==> config.mk <==
export PLATFORM = ihp-sg13g2
export DESIGN_NAME = door_supervisor
export DESIGN_NICKNAME = d
export VERILOG_FILES = /design/src/rtl/door_pkg.sv /design/src/rtl/door_timer.sv /design/src/rtl/door_supervisor.sv
export SDC_FILE = /design/constraint.sdc
export NUM_CORES = 1
export LEC_CHECK = 0
export ABC_AREA = 1
export BUFFER_PORTS_ARGS = -buffer_cell sg13g2_buf_2
export CORE_AREA = 18 18 86 89
export CTS_CLUSTER_DIAMETER = 60
export DETAILED_ROUTE_END_ITERATION = 6
export DIE_AREA = 0 0 104 107
export PLACE_DENSITY = 0.75
export SYNTH_ARGS = -nofsm -noshare
export SYNTH_HDL_FRONTEND = slang
export SYNTH_SLANG_ARGS = --single-unit
export TNS_END_PERCENT = 100
==> constraint.sdc <==
create_clock -name clk -period 1.2 [get_ports clk]
set_clock_uncertainty 0.1 [all_clocks]
set_input_delay 0.18 -clock clk [delete_from_list [all_inputs] [get_ports clk]]
set_output_delay 0.18 -clock clk [all_outputs]
set_load 0.05 [all_outputs]
==> src/rtl/door_pkg.sv <==
// Shared definitions for the garage door supervisor: state encoding,
// state width and default timing parameters.
package door_pkg;

    localparam int unsigned STATE_W            = 3;
    localparam int unsigned TRAVEL_TIMEOUT_DEF = 16;
    localparam int unsigned AUTO_CLOSE_DEF     = 20;
    localparam int unsigned LIGHT_HOLD_DEF     = 30;

    typedef enum logic [STATE_W-1:0] {
        ST_CLOSED  = 3'd0,
        ST_OPENING = 3'd1,
        ST_OPEN    = 3'd2,
        ST_CLOSING = 3'd3,
        ST_FAULT   = 3'd4
    } state_e;

    function automatic logic is_moving(input state_e st);
        return (st == ST_OPENING) || (st == ST_CLOSING);
    endfunction

endpackage

==> src/rtl/door_timer.sv <==
// Saturating up-counter with synchronous clear and enable; tc flags the
// terminal value MAX-1, where the count stops rather than wrapping.
module door_timer #(
    parameter int unsigned MAX = 16
) (
    input  logic clk,
    input  logic rst,
    input  logic clr,
    input  logic en,
    output logic tc
);

    localparam int unsigned    W    = $clog2(MAX + 1);
    localparam logic [W-1:0]   TERM = W'(MAX - 1);

    logic [W-1:0] cnt_q, cnt_d;

    // NOTE: cnt_d takes a default before any branch so no path leaves it unassigned (no latch).
    always_comb begin
        cnt_d = cnt_q;
        if (clr) begin
            cnt_d = '0;
        end else if (en && (cnt_q != TERM)) begin
            cnt_d = cnt_q + W'(1);
        end
    end

    // NOTE: state flops use non-blocking assignments so every flop samples pre-edge values.
    always_ff @(posedge clk or posedge rst) begin
        if (rst) begin
            cnt_q <= '0;
        end else begin
            cnt_q <= cnt_d;
        end
    end

    assign tc = (cnt_q == TERM);

endmodule

==> src/rtl/door_supervisor.sv <==
// Garage door supervisor: Moore FSM driving the motor, courtesy light and
// fault indicator from buttons, limit switches and the obstruction sensor.
module door_supervisor
    import door_pkg::*;
#(
    parameter int unsigned TRAVEL_TIMEOUT = TRAVEL_TIMEOUT_DEF,
    parameter int unsigned AUTO_CLOSE     = AUTO_CLOSE_DEF,
    parameter int unsigned LIGHT_HOLD     = LIGHT_HOLD_DEF
) (
    input  logic               clk,
    input  logic               r,
    input  logic               bw,
    input  logic               br,
    input  logic               c,
    input  logic               o,
    input  logic               s,
    output logic               u,
    output logic               d,
    output logic               light,
    output logic               fault,
    output logic [STATE_W-1:0] State
);

    localparam int unsigned   LW         = $clog2(LIGHT_HOLD + 1);
    localparam logic [LW-1:0] LIGHT_LOAD = LW'(LIGHT_HOLD);

    state_e        state_q, state_d;
    logic          resolve_q;
    logic          btn_prev_q;
    logic [LW-1:0] light_cnt_q, light_cnt_d;
    logic          u_q, d_q, light_q, fault_q;

    logic press;
    logic state_change;
    logic travel_tc;
    logic auto_tc;

    assign press        = (bw | br) & ~btn_prev_q;
    assign state_change = (state_d != state_q);

    door_timer #(.MAX(TRAVEL_TIMEOUT)) u_travel_timer (
        .clk (clk),
        .rst (r),
        .clr (state_change),
        .en  (is_moving(state_q)),
        .tc  (travel_tc)
    );

    door_timer #(.MAX(AUTO_CLOSE)) u_auto_close (
        .clk (clk),
        .rst (r),
        .clr ((state_change && (state_d == ST_OPEN)) || s),
        .en  ((state_q == ST_OPEN) && !s),
        .tc  (auto_tc)
    );

    always_comb begin
        state_d = state_q;
        if (resolve_q) begin
            // First edge out of reset only learns where the door physically is.
            if (c && o)      state_d = ST_FAULT;
            else if (o)      state_d = ST_OPEN;
            else if (c)      state_d = ST_CLOSED;
            else             state_d = ST_OPENING;
        end else if ((state_q != ST_FAULT) && c && o) begin
            state_d = ST_FAULT;
        end else begin
            case (state_q)
                ST_CLOSED:  if (press) state_d = ST_OPENING;
                ST_OPENING: begin
                    if (o)              state_d = ST_OPEN;
                    else if (travel_tc) state_d = ST_FAULT;
                end
                ST_OPEN: begin
                    if ((press || auto_tc) && !s) state_d = ST_CLOSING;
                end
                ST_CLOSING: begin
                    if (s || press)     state_d = ST_OPENING;
                    else if (c)         state_d = ST_CLOSED;
                    else if (travel_tc) state_d = ST_FAULT;
                end
                default:    state_d = state_q;
            endcase
        end
    end

    always_comb begin
        light_cnt_d = light_cnt_q;
        if (is_moving(state_q) && !is_moving(state_d)) begin
            light_cnt_d = LIGHT_LOAD;
        end else if (light_cnt_q != '0) begin
            light_cnt_d = light_cnt_q - LW'(1);
        end
    end

    // Outputs are registered from next-state so they track State with no extra lag.
    always_ff @(posedge clk or posedge r) begin
        if (r) begin
            state_q     <= ST_CLOSED;
            resolve_q   <= 1'b1;
            btn_prev_q  <= 1'b0;
            light_cnt_q <= '0;
            u_q         <= 1'b0;
            d_q         <= 1'b0;
            light_q     <= 1'b0;
            fault_q     <= 1'b0;
        end else begin
            state_q     <= state_d;
            resolve_q   <= 1'b0;
            btn_prev_q  <= bw | br;
            light_cnt_q <= light_cnt_d;
            u_q         <= (state_d == ST_OPENING);
            d_q         <= (state_d == ST_CLOSING);
            light_q     <= is_moving(state_d) || (light_cnt_d != '0);
            fault_q     <= (state_d == ST_FAULT);
        end
    end

    assign u     = u_q;
    assign d     = d_q;
    assign light = light_q;
    assign fault = fault_q;
    assign State = state_q;

endmodule

; Word level (Yosys, flattened, before mapping)
; Index checks and enable logic that the tools add are counted.
[word_totals]
regBits = 24
in_bits = 7
wordCells = 69
[classes]
addsub = 3
eq_ne = 13
mux = 18
bitwise = 3
reduce_logical = 22
[op_table]
columns = operator, n
row1 = $mux W5, 6
row2 = $mux W3, 9
row3 = $eq A3 B2 Y1 const B, 4
row4 = $pmux W3 S4, 1
row5 = $add A5 B1 Y5 const B, 2
row6 = $reduce_bool A5 Y1, 2
row7 = $logic_and A1 B1 Y1, 9
row8 = $eq A3 B1 Y1 const B, 2
row9 = $logic_or A1 B1 Y1, 6
row10 = $eq A5 B4 Y1 const B, 1
row11 = $eq A5 B5 Y1 const B, 1
row12 = $ne A5 B4 Y1 const B, 1
row13 = $ne A5 B5 Y1 const B, 1
row14 = $sub A5 B1 Y5 const B, 1
row15 = $reduce_bool A2 Y1, 2
row16 = $eq A3 B3 Y1 const B, 1
row17 = $logic_not A3 Y1, 1
row18 = $ne A3 B3 Y1, 1
row19 = $ne A3 B3 Y1 const B, 1
row20 = $logic_not A1 Y1, 2
row21 = $mux W2, 1
row22 = $and A1 B1 Y1, 1
row23 = $mux W1, 1
row24 = $not A1 Y1, 1
row25 = $or A1 B1 Y1, 1

; Logic depth before layout (Yosys ltp)
; Gate-level depths: netlist of run 1.
[logic_depth]
depth_word = 15
depth_mapped = 14
mapped_depth_nobuf = 14

; By module
; A second synthesis of run 1 with hierarchy kept.
[unflattened]
hier_cells = 190
hier_area_um2 = 2505.6
[modules_own_cells]
columns = mod, n_inst, cells_per_inst, area_per_inst_um2, seq_area_each_um2
row1 = door_supervisor, 1, 116, 1487.8, 685.8
row2 = door_timer (u_travel_timer), 1, 38, 515.3, 244.9
row3 = door_timer (u_auto_close), 1, 36, 502.6, 244.9

; Least setup slack after synthesis of run 1
; OpenSTA, ideal clock, no wires.
[synth_timing]
path_kind = register -> register
start = register state_q[0] (netlist: State[0])
end = register u_auto_close.cnt_q[0]
arrival_time_ps = 1221
path_slack_ps = -250
stages_incl_launch_ff = 13
path_buffers = 0
synth_period_minus_slack_ps = 1450
cell_sequence = dfrbpq_1 -> inv_4 -> nor2_2 -> inv_2 -> o21ai_1 -> and2_1 -> nand2_1 -> nand2_2 -> xnor2_1 -> nand2_2 -> nor2_2 -> nor2b_2 -> nor3_1
[synth_lines]
columns = item, line_no
row1 = from (decl), door_supervisor.sv:27  ; state_e state_q, state_d;
row2 = from (signal assigned), door_supervisor.sv:108  ; state_q <= state_d;
row3 = "parallel branches: the longest is 3 deep, another holds $pmux W3 S4", -
row4 = $mux W3 (*), door_supervisor.sv:65  ; end else if ((state_q != ST_FAULT) && c && o) begin
row5 = $mux W3 (*), door_supervisor.sv:59  ; if (resolve_q) begin
row6 = net state_d[1], door_supervisor.sv:27
row7 = $ne A3 B3 Y1 / $eq A3 B2 Y1 (equally long branches), "door_supervisor.sv:39, door_supervisor.sv:52"
row8 = $logic_and A1 B1 Y1 (*), door_supervisor.sv:52  ; .clr ((state_change && (state_d == ST_OPEN)) || s),
row9 = $logic_or A1 B1 Y1 (*), door_supervisor.sv:52
row10 = $mux W5 / $reduce_bool A2 Y1 (equally long branches), -
row11 = to (signal assigned), door_timer.sv:33  ; cnt_q <= cnt_d;
row12 = to (decl), door_timer.sv:16  ; logic [W-1:0] cnt_q, cnt_d;
; Mark *: on every way through the listed nets, which the timed path passes.
; A chain may end at the register's enable or synchronous reset.

; Worst setup path after layout of run 1
[layout_timing]
start = register u_travel_timer.cnt_q[1]
end = register u_auto_close.cnt_q[2]
[layout_between]
elab_chain_len = 11
[layout_rtl]
columns = item, line_no
row1 = from (decl), door_timer.sv:16
row2 = from (signal assigned), door_timer.sv:33
row3 = $eq A5 B4 Y1 (*), door_timer.sv:37  ; assign tc = (cnt_q == TERM);
row4 = $mux W3 (*), "door_supervisor.sv:72, door_supervisor.sv:80"
row5 = $mux W3, door_supervisor.sv:79  ; else if (c) state_d = ST_CLOSED;
row6 = $mux W3, door_supervisor.sv:78  ; if (s || press) state_d = ST_OPENING;
row7 = $pmux W3 S4 (*), door_supervisor.sv:68  ; case (state_q)
row8 = $mux W3 (*), door_supervisor.sv:65
row9 = $mux W3 (*), door_supervisor.sv:59
row10 = $ne A3 B3 Y1 / $eq A3 B2 Y1 (equally long branches), "door_supervisor.sv:39, door_supervisor.sv:52"
row11 = $logic_and A1 B1 Y1 (*), door_supervisor.sv:52
row12 = $logic_or A1 B1 Y1 (*), door_supervisor.sv:52
row13 = $mux W5 / $reduce_bool A2 Y1 (equally long branches), -
; Every way passes the cells marked *; elsewhere a longest branch is shown, timed or not.

==> metrics.md, run 1 <==
| Metric | Value |
|---|---|
| WP data required | 1.20 ns |
| Commonest non-fill, non-tap cell in the layout | buf_1 |
| Root buffer cell | buf_2 |
| Critical Path Fanout Max | 5 |
| Synth area leaders | dfrbpq_1, nand2_1, inv_1 |
| Tcrit/Tclk final | 120% |
| Area leader, netlist | dfrbpq_1 |
| Synth Warn # | 1 |
| Max frequency | 0.696 GHz |
| Placed Area | 2770 sq um |
| FILL cells | 215 |
| HPWL Detailed | 3270 um |
| CTS tree | done |
| Row count | 18 |
| Finished layout cell area | 3160 sq um |
| H-tree Lvls | 2 |
| Final setup viols | 20 |
| # diodes | 0 |
| Setup CP Type | flip-flop to flip-flop |
| Routed length per instance | roughly 20 um |
| Max Slew Vio Count | 0 |
| Antenna Violating Nets Remaining | 0 |
| Reg area | between 1000 and 1500 sq um |
| Reg2Reg Capture Point | u_auto_close.cnt_q[2] |
| Pleak | 110 nW |
| R2r setup slk | -0.24 ns |
| Seq/Total Area, Yosys | 50.7% |
| TAP cells | 0 |
| Largest buffer count on any clock path | 2 |
| CTS Buf Count | 5 |
| Overall via count from detail_route | 1347 |
| Pin count of the biggest net entering global routing | 9 |
| Status | complete, but fails checks |
| Reg clk slew, reported paths | roughly 0.08 ns |
| DRT Pass-1 Iters | 4 |
| Final setup TNS | -4.02 ns |
| Power per Cell Area | 632 nW/um^2 |
| Final hold vios | 0 |
| Number of global-route vias before repair | 1289 |
| Final setup margin | -0.238 ns |
| DRC viols | 0 |
| Io pins | 14 |
| Fin crit period | 1.44 ns |
| Iter 0 DRT Violations | ~110 |
| Post-synthesis xor/xnor area fraction | 5.64% |
| Initial antenna violation count | 0 |
| Post-synthesis mux area share | 0% |
| Layout cell share with drive strength beyond 1 | 28.0% |
| Global-route wire length before repair | 7650 um |
| Total core area | ~4600 sq um |
| Die Ht | 107 um |
| Metal4 WL | 343 um |
| Failing checks | negative setup slack |
| Metal3 Routed Length | ~1700 um |
| Syn-to-layout area delta | 36.5% |
| Commonest non-fill, non-tap cells in the layout | buf_1, nand2_1, inv_1 |
| RSZ-0062 raised after global routing | true |
| Area of the multi-input gates | 1130 sq um |
| Post-CTS Hold Fix Bufs | 0 |
| Worst Setup EP | u_auto_close.cnt_q[2] |
| Post-synthesis simple-gate area fraction | 32.6% |
| CP endpoint kind | flip-flop |
| Critical path origin | u_travel_timer.cnt_q[1] |
| Starting Density | between 50% and 60% |
| Cells after Synth | 162 |
| Total gr overflow | 0 |
| Clock latency on the worst-skew pair | 0.21 ns |
| IO Port Bufs | 13 |
| Final Hold Slack | 0.0624 ns |
| Synthesized cell area | 2320 sq um |
| Reg-to-Reg Start | u_travel_timer.cnt_q[1] |
| Reg2Reg Depth | 12 |
| Slew @ Worst Pin | 0.181 ns |
| NumNets Final | 252 |
| Max_cap viols | 0 |
| Critical Path Start Type | flip-flop |
| RD Place Congestion | 0.470 |
| Via density | around 5.5 |
| Post-synthesis compound-gate area fraction | ~4.3% |
| Routed WL | approximately 4900 um |
| Register bit total from synthesis | 24 |
| Largest family of logic cells by synthesized area | simple AND/OR/NAND/NOR gates |
| Max-fanout violation count | 0 |
| Die area | 11100 sq um |
| Syn avg cell area | around 14 sq um |
| Metal2 WL | 2830 um |
| CTS sink count | 24 |
| Crit path DAT | 1.43 ns |
| Syn nets | 169 |
| Slew headroom | around 90% |
| Hold crit path type | input pin to flip-flop |
| Die width | 104 um |
| Synth top area share | ~50% |
| Total Routing Usage GR | 6.40% |
| Peak supply drop | 0.00491 V |
| Post-synth cell types | 22 |
Yosys cell counts, drive strengths merged:
| master | n |
|---|---|
| nand2 | 43 |
| inv | 26 |
| dfrbpq | 24 |
| nor2 | 18 |
| nor3 | 11 |
| nand3 | 10 |
| xnor2 | 8 |
| o21ai | 6 |
| a21oi | 5 |
| and2 | 3 |
| nor2b | 2 |
| and3 | 1 |
| nand2b | 1 |
| nand4 | 1 |
| nor4 | 1 |
| tiehi | 1 |
| xor2 | 1 |
cell families after synthesis:
group	after synthesis
AOI/OAI and AO/OA	11
xor gates and xnor gates	9
DFF	24
other	1
buffers and inverters	26
and+or+nand+nor	91
where the power goes:
| part | switching [mW] | internal, mW | total (mW) |
|---|---|---|---|
| clock | 0.171 | 0.111 | 0.282 |
| combinational | 0.282 | 0.186 | 0.468 |
| sequential | 0.0402 | 1.21 | 1.25 |
final cells by class:
class,instances,area share [%]
Timing Repair Buffer,76,19.7
Multi-Input combinational cell,111,35.9
Clock buffer,8,2.12
Inverter,26,4.76
Sequential cell,24,37.3
Tie cell,1,0.229
routing by layer:
metal	vias up	share of wire (%)	GRT usage, %
Metal5	-	0	0
Metal2	590	58	19.5
Metal4	0	7.1	0
Metal3	65	35	7.88
Metal1	692	-	-
stage by stage:
stage / std cells / setup slack [ns] / util [%] / total power, mW
after floorplan: 162 / -0.141 / - / 1.51
after global placement: 218 / -0.146 / 60.1 / 1.62
after detailed placement: 218 / -0.168 / 60.1 / 1.66
after CTS: 241 / -0.144 / 66.5 / 1.97
after global routing: 246 / -0.369 / 68.7 / 2.09
final: 246 / -0.238 / 68.7 / 2.00
critical path: stages (launching register included):
cell      delay [ns]
dfrbpq_1        0.21
nand3_1         0.13
buf_1           0.11
nor3_2          0.11
nand3_1         0.12
nand2_2         0.06
nand2_2         0.06
nand3_1         0.06
nand2_1         0.09
nand2_2         0.06
nor2_2          0.04
nor2b_2         0.13
nor3_2          0.05
timing repair:
action / in CTS / in global routing
resized for setup: 23 / 13
pin swaps: 10 / 19
setup endpoints to repair: 19 / 21
setup buffers: 16 / 7
worst min-delay path by stage:
stage,startpoint,endpoint,slack (ns),cells past startpoint
3_3_place_gp,u_travel_timer.cnt_q[4],u_travel_timer.cnt_q[4],0.20,1
5_1_grt,bw,btn_prev_q,0.03,3
3_5_place_dp,light_cnt_q[4],light_cnt_q[4],0.23,2
6_report,bw,btn_prev_q,0.06,3
2_1_floorplan,s,u_auto_close.cnt_q[0],0.14,1
4_1_cts,bw,btn_prev_q,0.05,3
sequential cells by signal (all words and copies together), names as in the netlist:
register / count
resolve_q: 1
u_auto_close.cnt_q: 5
fault: 1
light_cnt_q: 5
u_travel_timer.cnt_q: 5
u: 1
btn_prev_q: 1
d: 1
light: 1
State: 3
Power figures use the tool's default switching activity.
==> run 2, diff against run 1 <==
--- a/config.mk
+++ b/config.mk
@@ -11,7 +11,9 @@
 export CTS_CLUSTER_DIAMETER = 60
 export DETAILED_ROUTE_END_ITERATION = 6
 export DIE_AREA = 0 0 104 107
+export GPL_TIMING_DRIVEN = 0
 export PLACE_DENSITY = 0.75
+export SETUP_SLACK_MARGIN = 0.1
 export SYNTH_ARGS = -nofsm -noshare
 export SYNTH_HDL_FRONTEND = slang
 export SYNTH_SLANG_ARGS = --single-unit
==> run 2 against run 1 <==
The run still ends with negative setup slack unresolved; utilization decreased by 1.5 points; setup slack got worse by 0.011 ns; final area decreased by 2.1%; count of clock-buffer cells in the layout unchanged; routed wire length increased by 4.0%; register-to-register slack about the same; critical path type unchanged.
==> metrics.md, run 2 (synthesis gave the netlist of run 1 again) <==
| Metric | Value |
|---|---|
| Clk pwr share | 14.3% (was 14.1%) |
| Syn-to-layout area delta | 33.6% (was 36.5%) |
| Antenna Violating Nets Remaining | 0 (unchanged) |
| Final setup viols | 20 (unchanged) |
| Die area | 11100 sq um (unchanged) |
| Max-fanout violation count | 0 (unchanged) |
| CP endpoint kind | flip-flop (unchanged) |
| Max_cap viols | 0 (unchanged) |
| Reg-to-Reg Start | u_travel_timer.cnt_q[1] (unchanged) |
| WHS Path Cells | 3 (unchanged) |
| Routed WL | 5050 um (was 4850 um) |
| Commonest non-fill, non-tap cell in the layout | buf_1 (unchanged) |
| TAP cells | 0 (unchanged) |
| Root buffer cell | buf_2 (unchanged) |
| Non-filler cells in the finished layout | 236 (was 246) |
| Crit path DAT | 1.45 ns (was 1.43 ns) |
| Reg clk slew, reported paths | 0.07 ns (was 0.08 ns) |
| Hold Path Origin | br (was bw) |
| NetSw | 492 uW (was 493 uW) |
| Largest buffer count on any clock path | 2 (unchanged) |
| Iter 0 DRT Violations | 113 (was 112) |
| Reg2Reg Depth | 13 (was 12) |
| DRT Pass-1 Iters | 4 (unchanged) |
| Flop pwr share | 63.1% (was 62.4%) |
| Pin count of the biggest net entering global routing | 9 (unchanged) |
| DP Cell Count | 179 (was 218) |
| Clock latency on the worst-skew pair | 0.21 ns (about the same) |
| Die width | 104 um (unchanged) |
| Slew @ Worst Pin | 0.237 ns (was 0.181 ns) |
| HPWL Detailed | 2880 um (was 3270 um) |
| DRC viols | 0 (unchanged) |
| Final setup TNS | -3.94 ns (was -4.02 ns) |
| WP data required | 1.20 ns (about the same) |
| Max frequency | 0.690 GHz (was 0.696 GHz) |
| Die Ht | 107 um (unchanged) |
| Reg2Reg Capture Point | u_travel_timer.cnt_q[3] (was u_auto_close.cnt_q[2]) |
| Critical path origin | u_travel_timer.cnt_q[1] (unchanged) |
| Total gr overflow | 0 (unchanged) |
| Number of global-route vias before repair | 1240 (was 1289) |
| H-tree Lvls | 2 (unchanged) |
| Pleak | 113 nW (was 110 nW) |
| Overall via count from detail_route | 1324 (was 1347) |
| CTS Buf Count | 5 (unchanged) |
| Net Sw Frac | 24.7% (about the same) |
| Slew headroom | 90.5% (was 92.8%) |
| Row count | 18 (unchanged) |
| CTS tree | done (unchanged) |
| Status | complete, but fails checks (unchanged) |
| Comb pwr share | 22.6% (was 23.4%) |
| NumNets Final | 242 (was 252) |
| Final setup margin | -0.248 ns (was -0.238 ns) |
| Setup CP Type | flip-flop to flip-flop (unchanged) |
| Critical Path Fanout Max | 3 (was 5) |
| Io pins | 14 (unchanged) |
| RD Place Congestion | 0.474 (was 0.470) |
| Routed length per instance | 21.4 um (was 19.7 um) |
| RSZ-0062 raised after global routing | true (unchanged) |
| Global-route wire length before repair | 7300 um (was 7650 um) |
| Post-place setup slack | -0.322 ns (was -0.168 ns) |
| Final core occ | 67.2% (was 68.7%) |
| Tcrit/Tclk final | 121% (was 120%) |
| Biggest regs | light_cnt_q: 5 flops, u_auto_close.cnt_q: 5 flops, u_travel_timer.cnt_q: 5 flops (unchanged) |
| Power per Cell Area | 642 nW/um^2 (was 632 nW/um^2) |
| Tot Pwr | 1.99 mW (was 2.00 mW) |
| Initial antenna violation count | 0 (unchanged) |
| FILL cells | 217 (was 215) |
| Fin crit period | 1.45 ns (was 1.44 ns) |
| Critical Path Start Type | flip-flop (unchanged) |
| Total Routing Usage GR | 6.12% (was 6.40%) |
| IO Port Bufs | 13 (unchanged) |
| Layout cell share with drive strength beyond 1 | 32.2% (was 28.0%) |
| Starting Density | 50.3% (unchanged) |
| Hold crit path type | input pin to flip-flop (unchanged) |
| Total core area | 4600 sq um (unchanged) |
| R2r setup slk | -0.25 ns (was -0.24 ns) |
| Failing checks | negative setup slack (unchanged) |
| Commonest non-fill, non-tap cells in the layout | buf_1, nand2_1, buf_2 (was buf_1, nand2_1, inv_1) |
| # diodes | 0 (unchanged) |
| CTS sink count | 24 (unchanged) |
| Peak supply drop | 0.00814 V (was 0.00491 V) |
| Via density | 5.61 (was 5.48) |
| WHS Endpoint | btn_prev_q (unchanged) |
| Cell internal pwr | 1.50 mW (was 1.51 mW) |
| Max Slew Vio Count | 0 (unchanged) |
| Final hold vios | 0 (unchanged) |
-- run 2: cell count changes in the layout (fill, tap and decap cells not counted), moves of 2 or more --
cell and delta:
dfrbpq_1 -3, nor3_2 +2, dfrbpq_2 +3, nor3_1 -2, buf_2 +5, nand2_2 -4, nand2_1 +4, buf_1 -13
-- run 2: worst max-delay path, stage by stage (launching register included) --
cell	delay [ns]
dfrbpq_2	0.21
nand3_1	0.13
nor2_2	0.10
buf_1	0.08
buf_1	0.06
buf_1	0.06
buf_1	0.06
buf_1	0.06
buf_1	0.06
buf_1	0.07
buf_2	0.08
nand2_2	0.05
o21ai_1	0.14
nor3_2	0.08
-- run 2: how the worst max path moves through the flow --
stage                              endpoint  slack, ns
finish              u_travel_timer.cnt_q[3]      -0.25
CTS                   u_auto_close.cnt_q[4]      -0.16
global placement      u_auto_close.cnt_q[2]      -0.30
detailed placement    u_auto_close.cnt_q[0]      -0.32
floorplan             u_auto_close.cnt_q[1]      -0.14
global route          u_auto_close.cnt_q[4]      -0.33
-- run 2: power groups by stage --
stage / clock [mW] / combinational (mW) / sequential (mW)
after floorplan: 0 / 0.218 / 1.29
after global placement: 0 / 0.310 / 1.26
after detailed placement: 0 / 0.329 / 1.27
after CTS: 0.292 / 0.407 / 1.25
after global routing: 0.329 / 0.486 / 1.26
final: 0.285 / 0.449 / 1.25
-- run 2: layer usage --
layer,vias to the layer above,GRT usage [%],wire [um]
Metal5,-,0,0
Metal4,0,1.10,567
Metal3,82,7.71,1530
Metal2,573,17.3,2950
Metal1,669,-,-
-- run 2: repair_timing --
action	CTS	global route
pin swaps	16	13
setup endpoints to repair	19	22
gates resized for setup	26	17
hold buffers	0	0
setup buffers	41	8
-- run 2: per-stage QoR --
| stage | instance area (sq um) | hold WS (ns) |
|---|---|---|
| 2_1_floorplan | 2330 | 0.139 |
| 3_3_place_gp | 2450 | 0.188 |
| 3_5_place_dp | 2480 | 0.191 |
| 4_1_cts | 2960 | 0.0427 |
| 5_1_grt | 3100 | 0.0386 |
| 6_report | 3100 | 0.0546 |
-- run 2: layout make-up --
| class | instances | area, sq um | share of cell area (%) |
|---|---|---|---|
| Timing Repair Buffer | 66 | 535 | 17.3 |
| Inverter | 26 | 154 | 4.98 |
| Tie cell | 1 | 7.26 | 0.234 |
| Sequential cell | 24 | 1190 | 38.3 |
| Clock buffer | 8 | 67.1 | 2.17 |
| Multi-Input combinational cell | 111 | 1140 | 37.0 |
==> run 3, diff against run 2 <==
--- a/config.mk
+++ b/config.mk
@@ -6,15 +6,16 @@
 export NUM_CORES = 1
 export LEC_CHECK = 0
 export ABC_AREA = 1
+export ABC_CLOCK_PERIOD_IN_PS = 1200
 export BUFFER_PORTS_ARGS = -buffer_cell sg13g2_buf_2
-export CORE_AREA = 18 18 86 89
+export CORE_AREA = 18 18 99 102
 export CTS_CLUSTER_DIAMETER = 60
 export DETAILED_ROUTE_END_ITERATION = 6
-export DIE_AREA = 0 0 104 107
+export DIE_AREA = 0 0 117 120
 export GPL_TIMING_DRIVEN = 0
-export PLACE_DENSITY = 0.75
 export SETUP_SLACK_MARGIN = 0.1
 export SYNTH_ARGS = -nofsm -noshare
 export SYNTH_HDL_FRONTEND = slang
+export SYNTH_HIERARCHICAL = 1
 export SYNTH_SLANG_ARGS = --single-unit
 export TNS_END_PERCENT = 100
==> run 3 against run 2 <==
The run still ends with negative setup slack unresolved; combinational power decreased by 3%; worst hold slack better by 0.0076 ns; utilization down 16 points; largest cell class is now multi-input combinational cells.
==> metrics.md, run 3 <==
| Metric | Value |
|---|---|
| DRT Pass-1 Iters | 4 (unchanged) |
| CP Cell Sequence | inv_4 > nand3_1 > nor2b_1 > nand2_1 > nand2_1 > nand2_1 > nand2_1 > nand2_1 > nand2_1 > nand2_2 > nand2_2 > nand2_1 > nand2_2 > nand2_2 > buf_8 > inv_8 > buf_1 > nand2_2 > a21oi_2 (was nand3_1 > nor2_2 > buf_1 > buf_1 > buf_1 > buf_1 > buf_1 > buf_1 > buf_1 > buf_2 > nand2_2 > o21ai_1 > nor3_2) |
| Seq/Total Area, Yosys | 46.9% (was 50.7%) |
| Total core area | 6400 sq um (was 4600 sq um) |
| Die area | 14000 sq um (was 11100 sq um) |
| Post-CTS Hold Fix Bufs | 0 (unchanged) |
| Cell mode on critical path | nand2_1 (was buf_1) |
| Routed length per instance | 18.1 um (was 21.4 um) |
| Commonest non-fill, non-tap cell in the layout | buf_1 (unchanged) |
| Failing checks | negative setup slack (unchanged) |
| CP endpoint kind | flip-flop (unchanged) |
| Synth Warn # | 5 (was 1) |
| Max incr delay on CP | 0.21 ns (about the same) |
| Critical Path Start Type | flip-flop (unchanged) |
| Tcrit/Tclk final | 132% (was 121%) |
| Io pins | 14 (unchanged) |
| Final setup TNS | -5.40 ns (was -3.94 ns) |
| RSZ-0062 raised after global routing | true (unchanged) |
| WP data required | 1.18 ns (was 1.20 ns) |
| Row count | 21 (was 18) |
| Pin count of the biggest net entering global routing | 9 (unchanged) |
| Max frequency | 0.630 GHz (was 0.690 GHz) |
| Peak supply drop | 0.00546 V (was 0.00814 V) |
| NumNets Final | 265 (was 242) |
| Commonest non-fill, non-tap cells in the layout | buf_1, nand2_2, inv_1 (was buf_1, nand2_1, buf_2) |
| Synthesized cell area | 2510 sq um (was 2320 sq um) |
| Area leader, netlist | dfrbpq_1 (unchanged) |
| Root buffer cell | buf_4 (was buf_2) |
| Die Ht | 120 um (was 107 um) |
| Slew headroom | 89.8% (was 90.5%) |
| Final hold vios | 0 (unchanged) |
| Status | complete, but fails checks (unchanged) |
| Synth area leaders | dfrbpq_1, nand2_1, nand3_1 (was dfrbpq_1, nand2_1, inv_1) |
| Total Routing Usage GR | 4.48% (was 6.12%) |
| Slew @ Worst Pin | 0.255 ns (was 0.237 ns) |
| Die width | 117 um (was 104 um) |
| Register bit total from synthesis | 24 (unchanged) |
| Fin crit period | 1.59 ns (was 1.45 ns) |
| Reg clk slew, reported paths | 0.05 ns (was 0.07 ns) |
| Biggest regs | light_cnt_q: 5 flops, u_auto_close/cnt_q: 5 flops, u_travel_timer/cnt_q: 5 flops (was light_cnt_q: 5 flops, u_auto_close.cnt_q: 5 flops, u_travel_timer.cnt_q: 5 flops) |
| Max-fanout violation count | 0 (unchanged) |
| Finished layout cell area | 3290 sq um (was 3100 sq um) |
| Ys flop type | dfrbpq_1 (unchanged) |
| # diodes | 0 (unchanged) |
| Final setup viols | 20 (unchanged) |
| Syn nets | 197 (was 169) |
| Global-route wire length before repair | 7140 um (was 7300 um) |
| Hold crit path type | input pin to flip-flop (unchanged) |
| Largest buffer count on any clock path | 2 (unchanged) |
| CP max-delay cell | dfrbpq_2 (unchanged) |
| Clock latency on the worst-skew pair | 0.19 ns (was 0.21 ns) |
| Max Slew Vio Count | 0 (unchanged) |
| CTS Buf Count | 5 (unchanged) |
| DRC viols | 0 (unchanged) |
| Pleak | 206 nW (was 113 nW) |
| Syn-to-layout area delta | 31.5% (was 33.6%) |
| Post-synth cell types | 22 (unchanged) |
| CTS sink count | 24 (unchanged) |
| Most numerous cell in the Yosys netlist | nand2_1 (unchanged) |
| RD Place Congestion | 0.466 (was 0.474) |
| TAP cells | 0 (unchanged) |
| Critical Path Fanout Max | 7 (was 3) |
| Synth cell count leaders | nand2_1, inv_1, dfrbpq_1, nand3_1, nor2_1 (was nand2_1, dfrbpq_1, inv_1, nor2_1, nor3_1) |
| Power per Cell Area | 623 nW/um^2 (was 642 nW/um^2) |
| Starting Density | 39.1% (was 50.3%) |
| Total gr overflow | 0 (unchanged) |
| Syn avg cell area | 13.2 sq um (was 14.3 sq um) |
| Crit path DAT | 1.56 ns (was 1.45 ns) |
| Iter 0 DRT Violations | 68 (was 113) |
| Final setup margin | -0.388 ns (was -0.248 ns) |
| Via density | 5.24 (was 5.61) |
| IO Port Bufs | 13 (unchanged) |
| Layout cell share with drive strength beyond 1 | 34.4% (was 32.2%) |
| Setup CP Type | flip-flop to flip-flop (unchanged) |
| Routed WL | 4690 um (was 5050 um) |
| HPWL Detailed | 2930 um (was 2880 um) |
| Number of global-route vias before repair | 1305 (was 1240) |
| H-tree Lvls | 2 (unchanged) |
| Overall via count from detail_route | 1358 (was 1324) |
| CTS tree | done (unchanged) |
| Initial antenna violation count | 0 (unchanged) |
| Cells after Synth | 190 (was 162) |
| Placed Area | 2660 sq um (was 2480 sq um) |
| Max_cap viols | 0 (unchanged) |
| Antenna Violating Nets Remaining | 0 (unchanged) |
| Final Hold Slack | 0.0621 ns (was 0.0546 ns) |
| Synth top area share | 46.9% (was 50.7%) |
## run 3: cell types whose count changed after synthesis, sizes merged, moves of 3 or more
| cell | change |
|---|---|
| nor2 | +5 |
| nand3 | +9 |
| o21ai | -3 |
| nand2 | +14 |
| inv | +9 |
| nor3 | -4 |
| a21oi | +5 |
| xnor2 | -7 |
## run 3: report_power, final
part | internal, mW | switching (mW)
Combinational | 0.177 | 0.260
Sequential | 1.22 | 0.0366
Clock | 0.182 | 0.178
Total | 1.58 | 0.475
## run 3: layout make-up
class,instances,area [sq um]
fill,395,3110
clock buffer,8,94.3
inverter,35,227
tie,1,7.26
sequential,24,1190
timing repair buffer,61,521
multi-input combinational,130,1260
## run 3: logic make-up after synthesis
kind of cell,synth area share [%]
AOI/OAI and AO/OA,5.14
xor gates and xnor gates,0.579
buffers and inverters,8.26
DFF,46.9
other,0.290
and+or+nand+nor,38.8
## run 3: worst paths after layout
| path | from | endpoint | slack [ns] | depth (start not counted) |
|---|---|---|---|---|
| worst max-delay path | State[2] | u_travel_timer/cnt_q[4] | -0.39 | 19 |
| worst min-delay path | br | btn_prev_q | 0.06 | 3 |
| worst max register to register | State[2] | u_travel_timer/cnt_q[4] | -0.39 | 19 |
| worst min register to register | u_travel_timer/cnt_q[4] | u_travel_timer/cnt_q[4] | 0.18 | 2 |
| max in group asynchronous | r | resolve_q | 0.56 | 3 |
| min in group asynchronous | r | u_auto_close/cnt_q[1] | 0.21 | 2 |
## run 3: through the flow
step	setup slack, ns	power, mW	instances	utilization, %
finish	-0.388	2.05	259	51.5
global route	-0.523	2.15	259	51.5
CTS	-0.319	2.02	240	48.3
detailed placement	-0.592	1.60	205	41.5
global placement	-0.553	1.60	203	41.3
floorplan	-0.344	1.52	190	-
## run 3: critical path: cells and delay by family, from the launching register on
kind	cells	cell delay, ns
flops	1	0.21
buf+inv	4	0.24
compound gates	1	0.05
simple gates	14	0.87
## run 3: metal layers
metal / wire length [um] / track usage [%] / vias to the layer above
Metal5: 5 / 0 / -
Metal3: 1730 / 6.10 / 38
Metal1: - / - / 746
Metal2: 2770 / 12.8 / 572
Metal4: 187 / 0 / 2
## run 3: timing repair
action,in CTS,in global routing
resized for setup,31,17
cloned,0,0
endpoints found under the setup margin,22,22
setup buffers,27,19
pin swaps,18,12
